### src/rtl/mult_operand_sequencer.sv
// Operand FIFO and start/ready sequencer feeding add_shift_multiplier.
// Optional GUARD+WAIT watchdog is compiled in when SEQ_TIMEOUT_EN is defined.
//
// state   | meaning
// S_IDLE  | wait for a queued pair and an empty output register
// S_START | mul_start high; operands already registered on mul_a/mul_b
// S_GUARD | MIN_WAIT cycles during which mul_ready is ignored
// S_WAIT  | wait for mul_ready, then capture mul_r into out_r
module mult_operand_sequencer #(
  parameter int WIDTH    = 8,
  parameter int DEPTH    = 4,
  parameter int MIN_WAIT = 1,
  parameter int TIMEOUT  = 31
) (
  input  logic                     clock,
  input  logic                     reset,
  input  logic                     in_valid,
  output logic                     in_ready,
  input  logic [WIDTH-1:0]         in_a,
  input  logic [WIDTH-1:0]         in_b,
  output logic                     mul_start,
  output logic [WIDTH-1:0]         mul_a,
  output logic [WIDTH-1:0]         mul_b,
  input  logic [2*WIDTH-1:0]       mul_r,
  input  logic                     mul_ready,
  output logic                     out_valid,
  input  logic                     out_ready,
  output logic [2*WIDTH-1:0]       out_r,
  output logic [$clog2(DEPTH):0]   fifo_count,
  output logic                     timeout_err
);

  localparam int AW = $clog2(DEPTH);
  localparam int CW = AW + 1;
  localparam int GW = (MIN_WAIT > 1) ? $clog2(MIN_WAIT) : 1;

  if (DEPTH < 2 || (DEPTH & (DEPTH - 1)) != 0) begin : g_bad_depth
    $error("mult_operand_sequencer: DEPTH must be a power of two >= 2");
  end
  if (MIN_WAIT < 1 || TIMEOUT < 1) begin : g_bad_wait
    $error("mult_operand_sequencer: MIN_WAIT and TIMEOUT must be >= 1");
  end

  typedef enum logic [1:0] {
    S_IDLE  = 2'd0,
    S_START = 2'd1,
    S_GUARD = 2'd2,
    S_WAIT  = 2'd3
  } state_t;

  state_t            state;
  state_t            state_nx;
  logic              push;
  logic              pop;
  logic              capture;
  logic              tmo_fire;
  logic [AW-1:0]     wr_ptr;
  logic [AW-1:0]     rd_ptr;
  logic [GW-1:0]     guard_cnt;
  logic [WIDTH-1:0]  mem_a [DEPTH];
  logic [WIDTH-1:0]  mem_b [DEPTH];

  assign push = in_valid && in_ready;

  // ---------------------------------------------------------------- FSM
  always_ff @(posedge clock or negedge reset) begin
    if (!reset) state <= S_IDLE;
    else        state <= state_nx;
  end

  // Pop only against the registered out_valid, so a same-cycle
  // output handshake never lets a new pair issue.
  always_comb begin
    state_nx = state;
    pop      = 1'b0;
    capture  = 1'b0;
    case (state)
      S_IDLE: begin
        if (fifo_count != '0 && !out_valid) begin
          pop      = 1'b1;
          state_nx = S_START;
        end
      end
      S_START: state_nx = S_GUARD;
      S_GUARD: begin
        if (tmo_fire)               state_nx = S_IDLE;
        else if (guard_cnt == '0)   state_nx = S_WAIT;
      end
      S_WAIT: begin
        if (mul_ready) begin
          capture  = 1'b1;
          state_nx = S_IDLE;
        end else if (tmo_fire) begin
          state_nx = S_IDLE;
        end
      end
      default: state_nx = S_IDLE;
    endcase
  end

  always_comb begin
    mul_start = (state == S_START);
    in_ready  = (fifo_count < CW'(DEPTH));
  end

  // ---------------------------------------------------------------- guard timer
  always_ff @(posedge clock or negedge reset) begin
    if (!reset) begin
      guard_cnt <= '0;
    end else if (state == S_START) begin
      guard_cnt <= GW'(MIN_WAIT - 1);
    end else if (state == S_GUARD && guard_cnt != '0) begin
      guard_cnt <= guard_cnt - GW'(1);
    end
  end

  // ---------------------------------------------------------------- watchdog
`ifdef SEQ_TIMEOUT_EN
  localparam int TW = (TIMEOUT > 1) ? $clog2(TIMEOUT) : 1;

  logic [TW-1:0] tmo_cnt;

  // Terminal count reached on the TIMEOUT-th GUARD/WAIT cycle.
  assign tmo_fire = (state == S_GUARD || (state == S_WAIT && !mul_ready))
                    && tmo_cnt == '0;

  always_ff @(posedge clock or negedge reset) begin
    if (!reset) begin
      tmo_cnt <= '0;
    end else if (state == S_START) begin
      tmo_cnt <= TW'(TIMEOUT - 1);
    end else if ((state == S_GUARD || state == S_WAIT) && tmo_cnt != '0) begin
      tmo_cnt <= tmo_cnt - TW'(1);
    end
  end

  always_ff @(posedge clock or negedge reset) begin
    if (!reset)        timeout_err <= 1'b0;
    else if (tmo_fire) timeout_err <= 1'b1;
  end
`else
  assign tmo_fire    = 1'b0;
  assign timeout_err = 1'b0;
`endif

  // ---------------------------------------------------------------- operand FIFO
  always_ff @(posedge clock) begin
    if (push) begin
      mem_a[wr_ptr] <= in_a;
      mem_b[wr_ptr] <= in_b;
    end
  end

  always_ff @(posedge clock or negedge reset) begin
    if (!reset) begin
      wr_ptr     <= '0;
      rd_ptr     <= '0;
      fifo_count <= '0;
    end else begin
      if (push) wr_ptr <= wr_ptr + AW'(1);
      if (pop)  rd_ptr <= rd_ptr + AW'(1);
      case ({push, pop})
        2'b10:   fifo_count <= fifo_count + CW'(1);
        2'b01:   fifo_count <= fifo_count - CW'(1);
        default: fifo_count <= fifo_count;
      endcase
    end
  end

  // Operands change only on a pop, so they are stable for the whole multiply.
  always_ff @(posedge clock or negedge reset) begin
    if (!reset) begin
      mul_a <= '0;
      mul_b <= '0;
    end else if (pop) begin
      mul_a <= mem_a[rd_ptr];
      mul_b <= mem_b[rd_ptr];
    end
  end

  // ---------------------------------------------------------------- product register
  always_ff @(posedge clock or negedge reset) begin
    if (!reset) begin
      out_valid <= 1'b0;
      out_r     <= '0;
    end else if (capture) begin
      out_valid <= 1'b1;
      out_r     <= mul_r;
    end else if (out_valid && out_ready) begin
      out_valid <= 1'b0;
    end
  end

endmodule

### config.mk
export PLATFORM = asap7
export DESIGN_NAME = mult_operand_sequencer
export DESIGN_NICKNAME = d
export VERILOG_FILES = /design/src/rtl/mult_operand_sequencer.sv
export SDC_FILE = /design/constraint.sdc
export NUM_CORES = 1
export LEC_CHECK = 0
export BUFFER_PORTS_ARGS = -buffer_cell BUFx3_ASAP7_75t_R
export CELL_PAD_IN_SITES_DETAIL_PLACEMENT = 1
export CELL_PAD_IN_SITES_GLOBAL_PLACEMENT = 2
export CORE_MARGIN = 2.5
export CORE_UTILIZATION = 35
export CORNER = TC
export CTS_CLUSTER_DIAMETER = 50
export CTS_CLUSTER_SIZE = 20
export DETAILED_ROUTE_END_ITERATION = 6
export GPL_TIMING_DRIVEN = 0
export PLACE_DENSITY_LB_ADDON = 0.1
export SLEW_MARGIN = 20
export SYNTH_ARGS = -nofsm -noshare
export SYNTH_HDL_FRONTEND = slang
export SYNTH_SLANG_ARGS = --single-unit
### constraint.sdc
# times in ps, capacitances in fF
create_clock -name clock -period 230 [get_ports clock]
set_clock_uncertainty 20 [all_clocks]
set_input_delay 11.5 -clock clock [delete_from_list [all_inputs] [get_ports clock]]
set_output_delay 11.5 -clock clock [all_outputs]
set_load 2 [all_outputs]
After elaboration in Yosys (flattened, before gate mapping)
Memory sizes are Yosys's and may differ from the RTL's. A register that Yosys moved wholly into a read port is not among the register bits.
Index checks and enable logic that the tools add are counted.
{"block": "op_classes", "mux": 15, "add_sub_neg": 5, "reduce_logical": 13, "n_eq_ne": 8, "n_lt_le_gt_ge": 1}
{"op": "1-bit two-way mux", "n": 10}
{"op": "2-bit one-hot mux with 4 select lines", "n": 1}
{"op": "2-bit equality test, second input constant", "n": 3}
{"op": "2-bit two-way mux", "n": 3}
{"op": "2-bit inequality test, second input constant", "n": 3}
{"op": "3-bit one-hot mux with 2 select lines", "n": 1}
{"op": "2-bit nonzero test", "n": 3}
{"op": "2-bit by 1-bit adder with 2-bit output, second input constant", "n": 2}
{"op": "2-bit by 1-bit equality test with 1-bit output, second input constant", "n": 2}
{"op": "1-bit logical AND", "n": 4}
{"op": "3-bit by 1-bit adder with 3-bit output, second input constant", "n": 1}
{"op": "1-bit logical NOT", "n": 3}
{"op": "3-bit less-than comparator, second input constant", "n": 1}
{"op": "3-bit AND reduction", "n": 1}
{"op": "3-bit nonzero test", "n": 1}
{"op": "3-bit by 1-bit subtractor with 3-bit output, second input constant", "n": 1}
{"op": "2-bit logical NOT", "n": 1}
{"op": "1-bit subtractor, second input constant", "n": 1}
{"block": "word_totals", "mem_count": 2, "mem_bits_rw": 64, "regBits": 27, "elab_cells": 51, "input_bits": 37}
{"name": "mem_a", "depth": 4, "word_bits": 8, "read_ports": 1, "rd_clocked_by_memory_dff": 1, "wr": 1, "line_no": "60", "text": "logic [WIDTH-1:0] mem_a [DEPTH];"}
{"name": "mem_b", "depth": 4, "word_bits": 8, "read_ports": 1, "rd_clocked_by_memory_dff": 1, "wr": 1, "line_no": "61", "text": "logic [WIDTH-1:0] mem_b [DEPTH];"}

Logic depth before layout (Yosys ltp)
Gate-level depths: netlist of the first run.
{"block": "depth", "ltp_word": 6, "mapped_depth": 7}

Worst setup path before layout of the first run
Ideal clock, no wire load.
{"block": "synth_path", "path_kind": "register -> register", "startpoint": "reg fifo_count[2]", "endpoint": "mem mem_a[3][4]", "path_stages_with_launch": 8, "setup_time_ps": 17.5, "arrival_time_ps": 217.9, "t_required_ps": 192.5, "setup_slack_ps": -25.4, "path_cell_list": "DFFASRHQNx1 > BUFx6f > NAND2x2 > OR3x1 > BUFx6f > BUFx6f > NAND2x1 > OA21x2"}
{"block": "synth_via", "elab_chain_len": 4}
{"item": "start, declared", "line_no": "29", "text": "output logic [$clog2(DEPTH):0] fifo_count,"}
{"item": "start signal, assigned", "line_no": "163", "text": "2'b10: fifo_count <= fifo_count + CW'(1);"}
{"item": "start signal, assigned", "line_no": "164", "text": "2'b01: fifo_count <= fifo_count - CW'(1);"}
{"item": "start signal, assigned", "line_no": "165", "text": "default: fifo_count <= fifo_count;"}
{"item": "3-bit less-than comparator", "line_no": "103", "text": "in_ready = (fifo_count < CW'(DEPTH));"}
{"item": "1-bit logical AND", "line_no": "63", "text": "assign push = in_valid && in_ready;"}
{"item": "1-bit two-way mux", "line_no": "148", "text": "if (push) begin"}
{"item": "1-bit two-way mux (implied by the code)", "line_no": "149", "text": "mem_a[wr_ptr] <= in_a;"}
{"item": "end, declared", "line_no": "60"}
Every way passes these cells.

Final worst setup path of the first run
{"block": "layout_path", "startpoint": "reg fifo_count[2]", "endpoint": "mem mem_a[0][2]"}
The elaborated chain is that of the path after synthesis.

==> metrics.md, run 1 <==
| Metric | Value |
|---|---|
| Worst Path Buf+Inv | 3 |
| Sequential standard cell area | 35.0 um2 |
| Final period utilization | 113% |
| Critical path peak fanout | 6 |
| Maxcap violations | 0 |
| Multi-input logic area | 31.3 um2 |
| Routed WL | 2040 um |
| CTS root buffer | BUFx4 |
| Row Count | 51 |
| CTS Buffer Depth | 2 |
| Slowest stage cell, crit path | DFFASRHQNx1 |
| CTS tree | done |
| Leak | 89.4 nW |
| Worst Setup SP | fifo_count[2] |
| Crit path time final | 260 ps |
| Worst-Margin Slew | 203 ps |
| Final #Nets | 858 |
| Largest net degree at the start of global routing | 44 |
| Initial core utilization | 36.1% |
| Post-Layout Cell Count | 928 |
| Die X-Extent | 19.1 um |
| Wirelength per Cell | 2.20 um |
| Clock net sink count | 107 |
| Worst-Skew Late Latency | 67 ps |
| Commonest non-fill, non-tap cell in the layout | BUFx2 |
| Area of the core | 194 um2 |
| RePlAce Congestion | 0.551 |
| Yosys cell types | 28 |
| Post-synth ARST share | 40.2% |
| Die Y | 19.1 um |
| Routed length on M4 | 109 um |
| M2 wire length | 850 um |
| Failing checks | negative setup slack |
| Routed Antenna Nets | 0 |
| VDD IR max | 0.00678 V |
| Cell Area, Synth | 70.1 um2 |
| CTS clock-pin slew for the worst setup and hold paths | 31 ps |
| FF-to-FF path depth | 6 |
| Status | finished with violations |
| Mapped Cells | 505 |
| Worst setup EP type | register |
| Top delay family on crit path | buffers and inverters |
| Antenna Cells | 0 |
| R2R Path Start | fifo_count[2] |
| Hold_sp | out_ready |
| Total CTS buffers | 9 |
| Worst path arrival time | 303 ps |
| PD cells | 32000 mW/mm2 |
| Data required, critical path | 274 ps |
| CP Cell Sequence | BUFx6f, BUFx3, AND4x2, BUFx6f, NOR2x1, AO21x1 |
| Port Buffers | 74 |
| FF-to-FF End | mem_a[0][2] |
| Drt first pass iters | 3 |
| DIE AREA | 367 um2 |
| # H-tree levels | 3 |
| Hold depth | 7 |
| First-pass GRT wire length | 3000 um |
| P&R area growth vs syn | 46.8% |
| DRC | 0 |
| Fmax | 3850 MHz |
| Crit path largest cell delay | 68 ps |
| Sequential fraction of the synthesis area | 49.9% |
| Vias in the first global route | 5448 |
| Slew Limit Fails | 0 |
| Via density | 6.03 |
| M3 wire length | 1010 um |
| Setup violations, final | 102 |
| Share of layout cells above drive strength 1 | 57.0% |
| Worst Hold Endpoint | out_valid |
| Hold WC Path Type | input pin to register |
| Primary FF master, synth | DFFHQNx1 |
| Post-DP Area | 82.1 um2 |
| Slew Limit Headroom | 36.7% |
| Flops & latches, synth | 107 |
| Most frequent cells in the layout | BUFx2, BUFx3, INVx1 |
| R2R Setup Slk | -30 ps |
| Fin area | 103 um2 |
| Crit path kind | register to register |
| Final Hold Fails | 0 |
| DR vias | 5597 |
| Tot GR Track Use | 6.55% |
| Total of fill cells in the finished design | 1373 |
| Final WS setup | -29.7 ps |
| Most frequent cell on the critical path | BUFx6f |
| Synth Warn # | 1 |
| Avg Synthesized Cell Area | 0.139 um2 |
| Grt total ovfl | 0 |
| CP Launch Type | register |
| Post-DP HPWL | 1220 um |
| I/O Pins | 76 |
| Initial detailed-routing violation count | 65 |
| Placed cells | 723 |
| RSZ-0062 raised after global routing | true |
## logic make-up (layout without fill, tap and decap cells)
logic type / after synthesis / count (layout) / synth area share [%]
and+or+nand+nor: 149 / 149 / 19.4
AOI/OAI and AO/OA: 136 / 136 / 19.8
DFF: 107 / 107 / 49.9
buffers and inverters: 105 / 384 / 9.39
xor gates and xnor gates: 6 / 6 / 1.37
other: 2 / 44 / 0.125
## state kept, by name, indices dropped and copies added, names as in the netlist
register and flops:
fifo_count 3, guard_cnt 1, mem_a 32, mem_b 32, mul_a 8, mul_b 8, out_r 16, out_valid 1
rd_ptr 2, state 2, wr_ptr 2
## power breakdown
part	internal [mW]	total (mW)	leakage, nW	switching (mW)
logic	1.02	1.77	65.1	0.754
registers	1.02	1.24	22.5	0.221
clock network	0.110	0.288	1.83	0.178
## metrics by stage
stage	util [%]	worst slack [ps]	power, mW	setup TNS, ps	hold WS [ps]
4_1_cts	51.2	-26.1	3.17	-2120	1.48
3_5_place_dp	42.3	-50.6	2.67	-1968	3.82
2_1_floorplan	-	-23.8	2.34	-842	-29.7
5_1_grt	53.0	-33.1	3.42	-2614	3.11
6_report	53.0	-29.7	3.30	-2063	7.24
3_3_place_gp	42.3	-48.9	2.65	-1880	3.60
## Yosys cell counts, types with 2 or more instances
cell | number | share of area [%]
AO21x1 | 39 | 4.9
BUFx3 | 6 | 0.75
OAI21x1 | 2 | 0.33
NOR2x1 | 33 | 4.1
OA21x2 | 61 | 8.9
OA211x2 | 32 | 5.3
INVx1 | 74 | 4.6
OR3x1 | 19 | 2.4
AND2x2 | 6 | 0.75
DFFHQNx1 | 64 | 27
DFFASRHQNx1 | 43 | 23
BUFx6f | 11 | 2.3
NAND2x1 | 77 | 9.6
XNOR2x2 | 6 | 1.4
AND4x2 | 2 | 0.33
AND5x1 | 2 | 0.33
AND4x1 | 5 | 0.73
BUFx2 | 13 | 1.4
## area by class of cell
| cell class | instances | share of cell area [%] |
|---|---|---|
| flip-flops and latches | 107 | 34.0 |
| multi-input cells | 291 | 30.4 |
| repair buffers | 264 | 22.0 |
| plain buffers | 30 | 4.03 |
| inverters | 74 | 3.25 |
| well taps | 102 | 2.89 |
| tie cells | 44 | 1.87 |
| clock buffers | 13 | 1.35 |
| clock inverters | 3 | 0.184 |
## routing by layer
layer | vias to the layer above | GRT usage (%) | part of all wire [%]
M1 | 2210 | - | -
M7 | - | 0 | 0
M2 | 3112 | 14.9 | 42
M5 | 0 | 2.18 | 3.4
M6 | 0 | 0 | 0
M3 | 225 | 13.3 | 50
M4 | 50 | 1.30 | 5.3
## how the worst max path moves through the flow
stage               slack, ps  cells past startpoint             to
floorplan                 -24                      7    mem_a[3][0]
global placement          -49                      5       mul_a[0]
detailed placement        -51                      5       mul_a[0]
CTS                       -26                      6  fifo_count[0]
global route              -33                      6    mem_a[0][3]
finish                    -30                      6    mem_a[0][2]
## worst reg2reg max path: stages (launching register included)
cell and delay, ps:
DFFASRHQNx1 68, BUFx6f 25, BUFx3 19, AND4x2 53, BUFx6f 35, NOR2x1 13
AO21x1 24
## timing repair
action,4_1_cts,5_1_grt
pin swaps,14,11
hold buffers,138,1
hold endpoints to repair,130,2
setup buffers,30,10
gates resized for setup,56,46
setup endpoints to repair,102,108
cloned,10,1
No activity file was read; power rests on OpenSTA's default activity.
==> run 2, diff against run 1 <==
--- a/config.mk
+++ b/config.mk
@@ -6,16 +6,15 @@
 export NUM_CORES = 1
 export LEC_CHECK = 0
 export BUFFER_PORTS_ARGS = -buffer_cell BUFx3_ASAP7_75t_R
-export CELL_PAD_IN_SITES_DETAIL_PLACEMENT = 1
-export CELL_PAD_IN_SITES_GLOBAL_PLACEMENT = 2
+export CORE_ASPECT_RATIO = 0.7
 export CORE_MARGIN = 2.5
-export CORE_UTILIZATION = 35
+export CORE_UTILIZATION = 50
 export CORNER = TC
 export CTS_CLUSTER_DIAMETER = 50
 export CTS_CLUSTER_SIZE = 20
 export DETAILED_ROUTE_END_ITERATION = 6
 export GPL_TIMING_DRIVEN = 0
-export PLACE_DENSITY_LB_ADDON = 0.1
+export PLACE_DENSITY = 0.75
 export SLEW_MARGIN = 20
 export SYNTH_ARGS = -nofsm -noshare
 export SYNTH_HDL_FRONTEND = slang
==> metrics.md, run 2 (synthesized netlist as in run 1, its figures left out) <==
| Metric | Value |
|---|---|
| Status | finished with violations |
| Failing checks | negative setup slack |
| Vias in the first global route | 5284 |
| First-pass GRT wire length | 2790 um |
| Placed cells | 691 |
| Grt total ovfl | 0 |
| Routed length on M4 | 212 um |
| Final #Nets | 844 |
| VDD IR max | 0.00961 V |
| Share of layout cells above drive strength 1 | 57.6% |
| Worst-Skew Late Latency | 66 ps |
| # H-tree levels | 3 |
| Leak | 88.9 nW |
| Antenna Cells | 0 |
| RSZ-0062 raised after global routing | true |
| Commonest non-fill, non-tap cell in the layout | BUFx2 |
| M3 wire length | 920 um |
| CTS root buffer | BUFx4 |
| Row Count | 35 |
| Die X-Extent | 19.1 um |
| Slew Limit Fails | 0 |
| Worst setup EP type | register |
| Via density | 6.53 |
| Tot GR Track Use | 7.61% |
| Clock power share | 9.1% |
| Critical path peak fanout | 10 |
| Most frequent cells in the layout | BUFx2, BUFx3, INVx1 |
| Crit path time final | 258 ps |
| Maxcap violations | 0 |
| CTS tree | done |
| Hold WC Path Type | input pin to async pin |
| P&R area growth vs syn | 45.0% |
| Clock net sink count | 107 |
| Largest regs | mem_a (32), mem_b (32), out_r (16) |
| CTS Buffer Depth | 2 |
| DR vias | 5762 |
| Final WS setup | -27.9 ps |
| I/O Pins | 76 |
| Area of the core | 133 um2 |
| Drt first pass iters | 4 |
| Combinational power share | 52.8% |
| CP Cell Sequence | BUFx6f, NAND3x2, BUFx6f, AOI21x1, BUFx6f, OA21x2 |
| M2 wire length | 665 um |
| Most frequent cell on the critical path | BUFx6f |
| Crit path kind | register to register |
| Final Hold Fails | 0 |
| NetSw | 1.17 mW |
| Total CTS buffers | 9 |
| PD cells | 32600 mW/mm2 |
| Die Y | 14.9 um |
| DIE AREA | 285 um2 |
| Data required, critical path | 261 ps |
| DRC | 0 |
| Total of fill cells in the finished design | 579 |
| Worst-Margin Slew | 207 ps |
| Post-DP HPWL | 1110 um |
| Net Sw Frac | 35.4% |
| Largest net degree at the start of global routing | 44 |
| Routed WL | 1870 um |
| Post-DP Area | 81.1 um2 |
| RePlAce Congestion | 0.540 |
| Slowest stage cell, crit path | DFFASRHQNx1 |
| Port Buffers | 74 |
| Part of the power in registers | 38.1% |
| Post-Layout Cell Count | 882 |
| CP Launch Type | register |
| Crit path largest cell delay | 66 ps |
| CTS clock-pin slew for the worst setup and hold paths | 30 ps |
| Worst path arrival time | 288 ps |
| Wirelength per Cell | 2.12 um |
| Setup violations, final | 106 |
| Top sig layer | M5 |
| Fmax | 3880 MHz |
| Internal Pwr Total | 2.14 mW |
| Fin area | 102 um2 |
| Final period utilization | 112% |
| Routed Antenna Nets | 0 |
| Initial core utilization | 52.6% |
| Initial detailed-routing violation count | 95 |
| Slew Limit Headroom | 35.3% |
-- run 2: stage by stage --
step	setup WS [ps]	power [mW]	utilization [%]	setup TNS (ps)	hold slack, ps
4_1_cts	-26.0	3.13	73.3	-1643	0.923
5_1_grt	-32.5	3.41	76.3	-2695	2.00
6_report	-27.9	3.31	76.3	-2277	0.0482
2_1_floorplan	-23.8	2.34	-	-842	-29.7
3_3_place_gp	-40.6	2.64	60.9	-1571	3.41
3_5_place_dp	-40.4	2.65	60.9	-1706	4.23
-- run 2: repair_timing --
| action | 4_1_cts | 5_1_grt |
|---|---|---|
| setup buffers | 19 | 10 |
| endpoints found under the setup margin | 99 | 105 |
| pin swaps | 8 | 6 |
| hold endpoints to repair | 129 | 1 |
| gates cloned | 9 | 1 |
| resized for setup | 54 | 66 |
| hold buffers | 137 | 1 |
-- run 2: critical path: cells and delay by family, from the launching register on --
kind | cells | cell delay, ps
buf+inv | 3 | 79
compound gates | 2 | 56
flops | 1 | 66
simple gates | 1 | 12
-- run 2: metal layers --
layer	track usage, %	vias up
M7	0	-
M6	0	0
M5	2.06	0
M4	2.70	58
M3	15.2	410
M2	17.0	3112
M1	-	2182
-- run 2: final timing paths --
| kind | depth (start not counted) | startpoint | to | slack (ps) |
|---|---|---|---|---|
| worst min register to register | 2 | mem_b[2][1] | mem_b[2][1] | 45 |
| worst min-delay path | 4 | reset | mul_a[3] | 0.05 |
| worst max register to register | 6 | state[1] | mul_a[2] | -28 |
| worst max-delay path | 6 | state[1] | mul_a[2] | -28 |
| max in group asynchronous | 4 | reset | mul_b[6] | 138 |
| min in group clock | 6 | in_valid | fifo_count[2] | 4 |
-- run 2: area by class of cell --
| cell class | count | area [um2] | share of cell area (%) |
|---|---|---|---|
| Inverter | 74 | 3.37 | 3.32 |
| Clock buffer | 13 | 1.46 | 1.44 |
| Clock inverter | 3 | 0.262 | 0.258 |
| Multi-Input combinational cell | 291 | 31.8 | 31.3 |
| Tie cell | 44 | 1.92 | 1.89 |
| Timing Repair Buffer | 250 | 21.6 | 21.3 |
| Tap cell | 70 | 2.04 | 2.01 |
| Sequential cell | 107 | 35.0 | 34.4 |
| Buffer | 30 | 4.17 | 4.11 |
-- run 2: power groups by stage --
stage / Clock [mW] / Combinational [mW] / Sequential (mW)
after floorplan: 0 / 1.12 / 1.22
after global placement: 0 / 1.40 / 1.23
after detailed placement: 0 / 1.41 / 1.24
after CTS: 0.300 / 1.61 / 1.22
after global routing: 0.314 / 1.82 / 1.28
final: 0.301 / 1.75 / 1.26
==> run 3, diff against run 2 <==
--- a/config.mk
+++ b/config.mk
@@ -14,6 +14,7 @@
 export CTS_CLUSTER_SIZE = 20
 export DETAILED_ROUTE_END_ITERATION = 6
 export GPL_TIMING_DRIVEN = 0
+export HOLD_SLACK_MARGIN = 2.0
 export PLACE_DENSITY = 0.75
 export SLEW_MARGIN = 20
 export SYNTH_ARGS = -nofsm -noshare
==> metrics.md, run 3 (synthesized netlist as in run 1, its figures left out) <==
| Metric | Value |
|---|---|
| Row Count | 35 |
| Grt total ovfl | 0 |
| Placed cells | 691 |
| DIE AREA | 285 um2 |
| Die X-Extent | 19.1 um |
| Crit path time final | 258 ps |
| Setup violations, final | 107 |
| Total CTS buffers | 9 |
| Leak | 89.0 nW |
| RSZ-0062 raised after global routing | true |
| Routed WL | 1870 um |
| Initial detailed-routing violation count | 105 |
| CP Cell Sequence | BUFx6f, BUFx12f, AND4x2, BUFx6f, NOR2x2, AO21x1 |
| RePlAce Congestion | 0.540 |
| Grt M4 use | 2.67% |
| Initial core utilization | 52.6% |
| Crit path kind | register to register |
| Commonest non-fill, non-tap cell in the layout | BUFx2 |
| Maxcap violations | 0 |
| Die Y | 14.9 um |
| Total of fill cells in the finished design | 575 |
| Sequential standard cell area | 35.0 um2 |
| Worst-Margin Slew | 205 ps |
| Most frequent cell on the critical path | BUFx6f |
| P&R area growth vs syn | 45.2% |
| Multi-input logic area | 31.8 um2 |
| I/O Pins | 76 |
| CTS Buffer Depth | 2 |
| Share of layout cells above drive strength 1 | 57.7% |
| Worst-Skew Late Latency | 66 ps |
| Fin area | 102 um2 |
| Most frequent cells in the layout | BUFx2, BUFx3, INVx1 |
| DR vias | 5735 |
| PD cells | 32500 mW/mm2 |
| Largest net degree at the start of global routing | 44 |
| Wirelength per Cell | 2.11 um |
| Worst path arrival time | 303 ps |
| First-pass GRT wire length | 2800 um |
| FF-to-FF path depth | 6 |
| Antenna Cells | 0 |
| Fmax | 3880 MHz |
| CTS tree | done |
| Power, Total | 3.31 mW |
| Crit path largest cell delay | 68 ps |
| Port Buffers | 74 |
| Failing checks | negative setup slack |
| CTS clock-pin slew for the worst setup and hold paths | 31 ps |
| Final WS setup | -28.0 ps |
| Largest regs | mem_a (32), mem_b (32), out_r (16) |
| Post-Layout Cell Count | 884 |
| Status | finished with violations |
| Vias in the first global route | 5288 |
| CTS root buffer | BUFx4 |
| Worst setup EP type | register |
| Slew Limit Fails | 0 |
| Final #Nets | 846 |
| R2R Path Start | fifo_count[2] |
| Tot GR Track Use | 7.62% |
| Final period utilization | 112% |
| GRT M2 Usage | 17.1% |
| Critical path peak fanout | 6 |
| Slew Limit Headroom | 36.0% |
| Area of the core | 133 um2 |
| Most Crowded Layer GR | M2 |
| Post-DP Area | 81.1 um2 |
| M3 GRT Util | 15.2% |
| Hold WC Path Type | input pin to async pin |
| DRC | 0 |
| Routed Antenna Nets | 0 |
| Slowest stage cell, crit path | DFFASRHQNx1 |
| FF-to-FF End | mem_b[1][1] |
| Post-DP HPWL | 1110 um |
| CP Launch Type | register |
| R2R Setup Slk | -28 ps |
| VDD IR max | 0.00962 V |
| Drt first pass iters | 4 |
| Clock net sink count | 107 |
| Final Hold Fails | 0 |
| Data required, critical path | 275 ps |
| Via density | 6.49 |
| # H-tree levels | 3 |
[run 3: critical path, delay by kind of cell (launching register included)]
| family | cells | cell delay, ps |
|---|---|---|
| buf+inv | 3 | 74 |
| flops | 1 | 68 |
| simple gates | 2 | 65 |
| compound gates | 1 | 24 |
[run 3: timing repair]
action                                  CTS  global route
endpoints found under the setup margin   99           105
hold buffers                            138             2
gates cloned                              9             1
pin swaps                                 8             6
resized for setup                        54            66
endpoints found under the hold margin   129             2
setup buffers                            19            10
[run 3: area by class of cell]
| class | instances | share of cell area [%] |
|---|---|---|
| Inverter | 74 | 3.31 |
| Timing Repair Buffer | 252 | 21.4 |
| Tie cell | 44 | 1.89 |
| Clock buffer | 13 | 1.43 |
| Clock inverter | 3 | 0.258 |
| Tap cell | 70 | 2.01 |
| Sequential cell | 107 | 34.4 |
| Multi-Input combinational cell | 291 | 31.2 |
| Buffer | 30 | 4.10 |
[run 3: per-layer routing]
| metal | share of wire, % | routed length, um |
|---|---|---|
| M7 | 0 | 0 |
| M6 | 0 | 0 |
| M5 | 3.4 | 64 |
| M4 | 11 | 214 |
| M3 | 50 | 926 |
| M2 | 35 | 662 |
[run 3: worst max-delay path by stage]
stage	slack (ps)	endpoint	start
4_1_cts	-26	mul_a[6]	state[0]
3_5_place_dp	-40	mul_a[4]	state[0]
5_1_grt	-32	mem_a[3][5]	fifo_count[2]
2_1_floorplan	-24	mem_a[3][0]	fifo_count[2]
6_report	-28	mem_b[1][1]	fifo_count[2]
3_3_place_gp	-41	mul_a[4]	rd_ptr[0]
[run 3: power by group]
part / switching [mW] / internal, mW / leakage [nW] / total (mW)
registers: 0.245 / 1.02 / 22.5 / 1.26
clock network: 0.182 / 0.119 / 2.06 / 0.301
logic: 0.744 / 1.00 / 64.5 / 1.75
[run 3: stage by stage]
stage | setup TNS [ps] | worst slack (ps) | hold WS (ps) | util [%]
3_5_place_dp | -1706 | -40.4 | 4.23 | 60.9
2_1_floorplan | -842 | -23.8 | -29.7 | -
6_report | -2251 | -28.0 | 0.417 | 76.4
4_1_cts | -1643 | -26.0 | 2.88 | 73.3
5_1_grt | -2694 | -32.5 | 3.14 | 76.4
3_3_place_gp | -1571 | -40.6 | 3.41 | 60.9
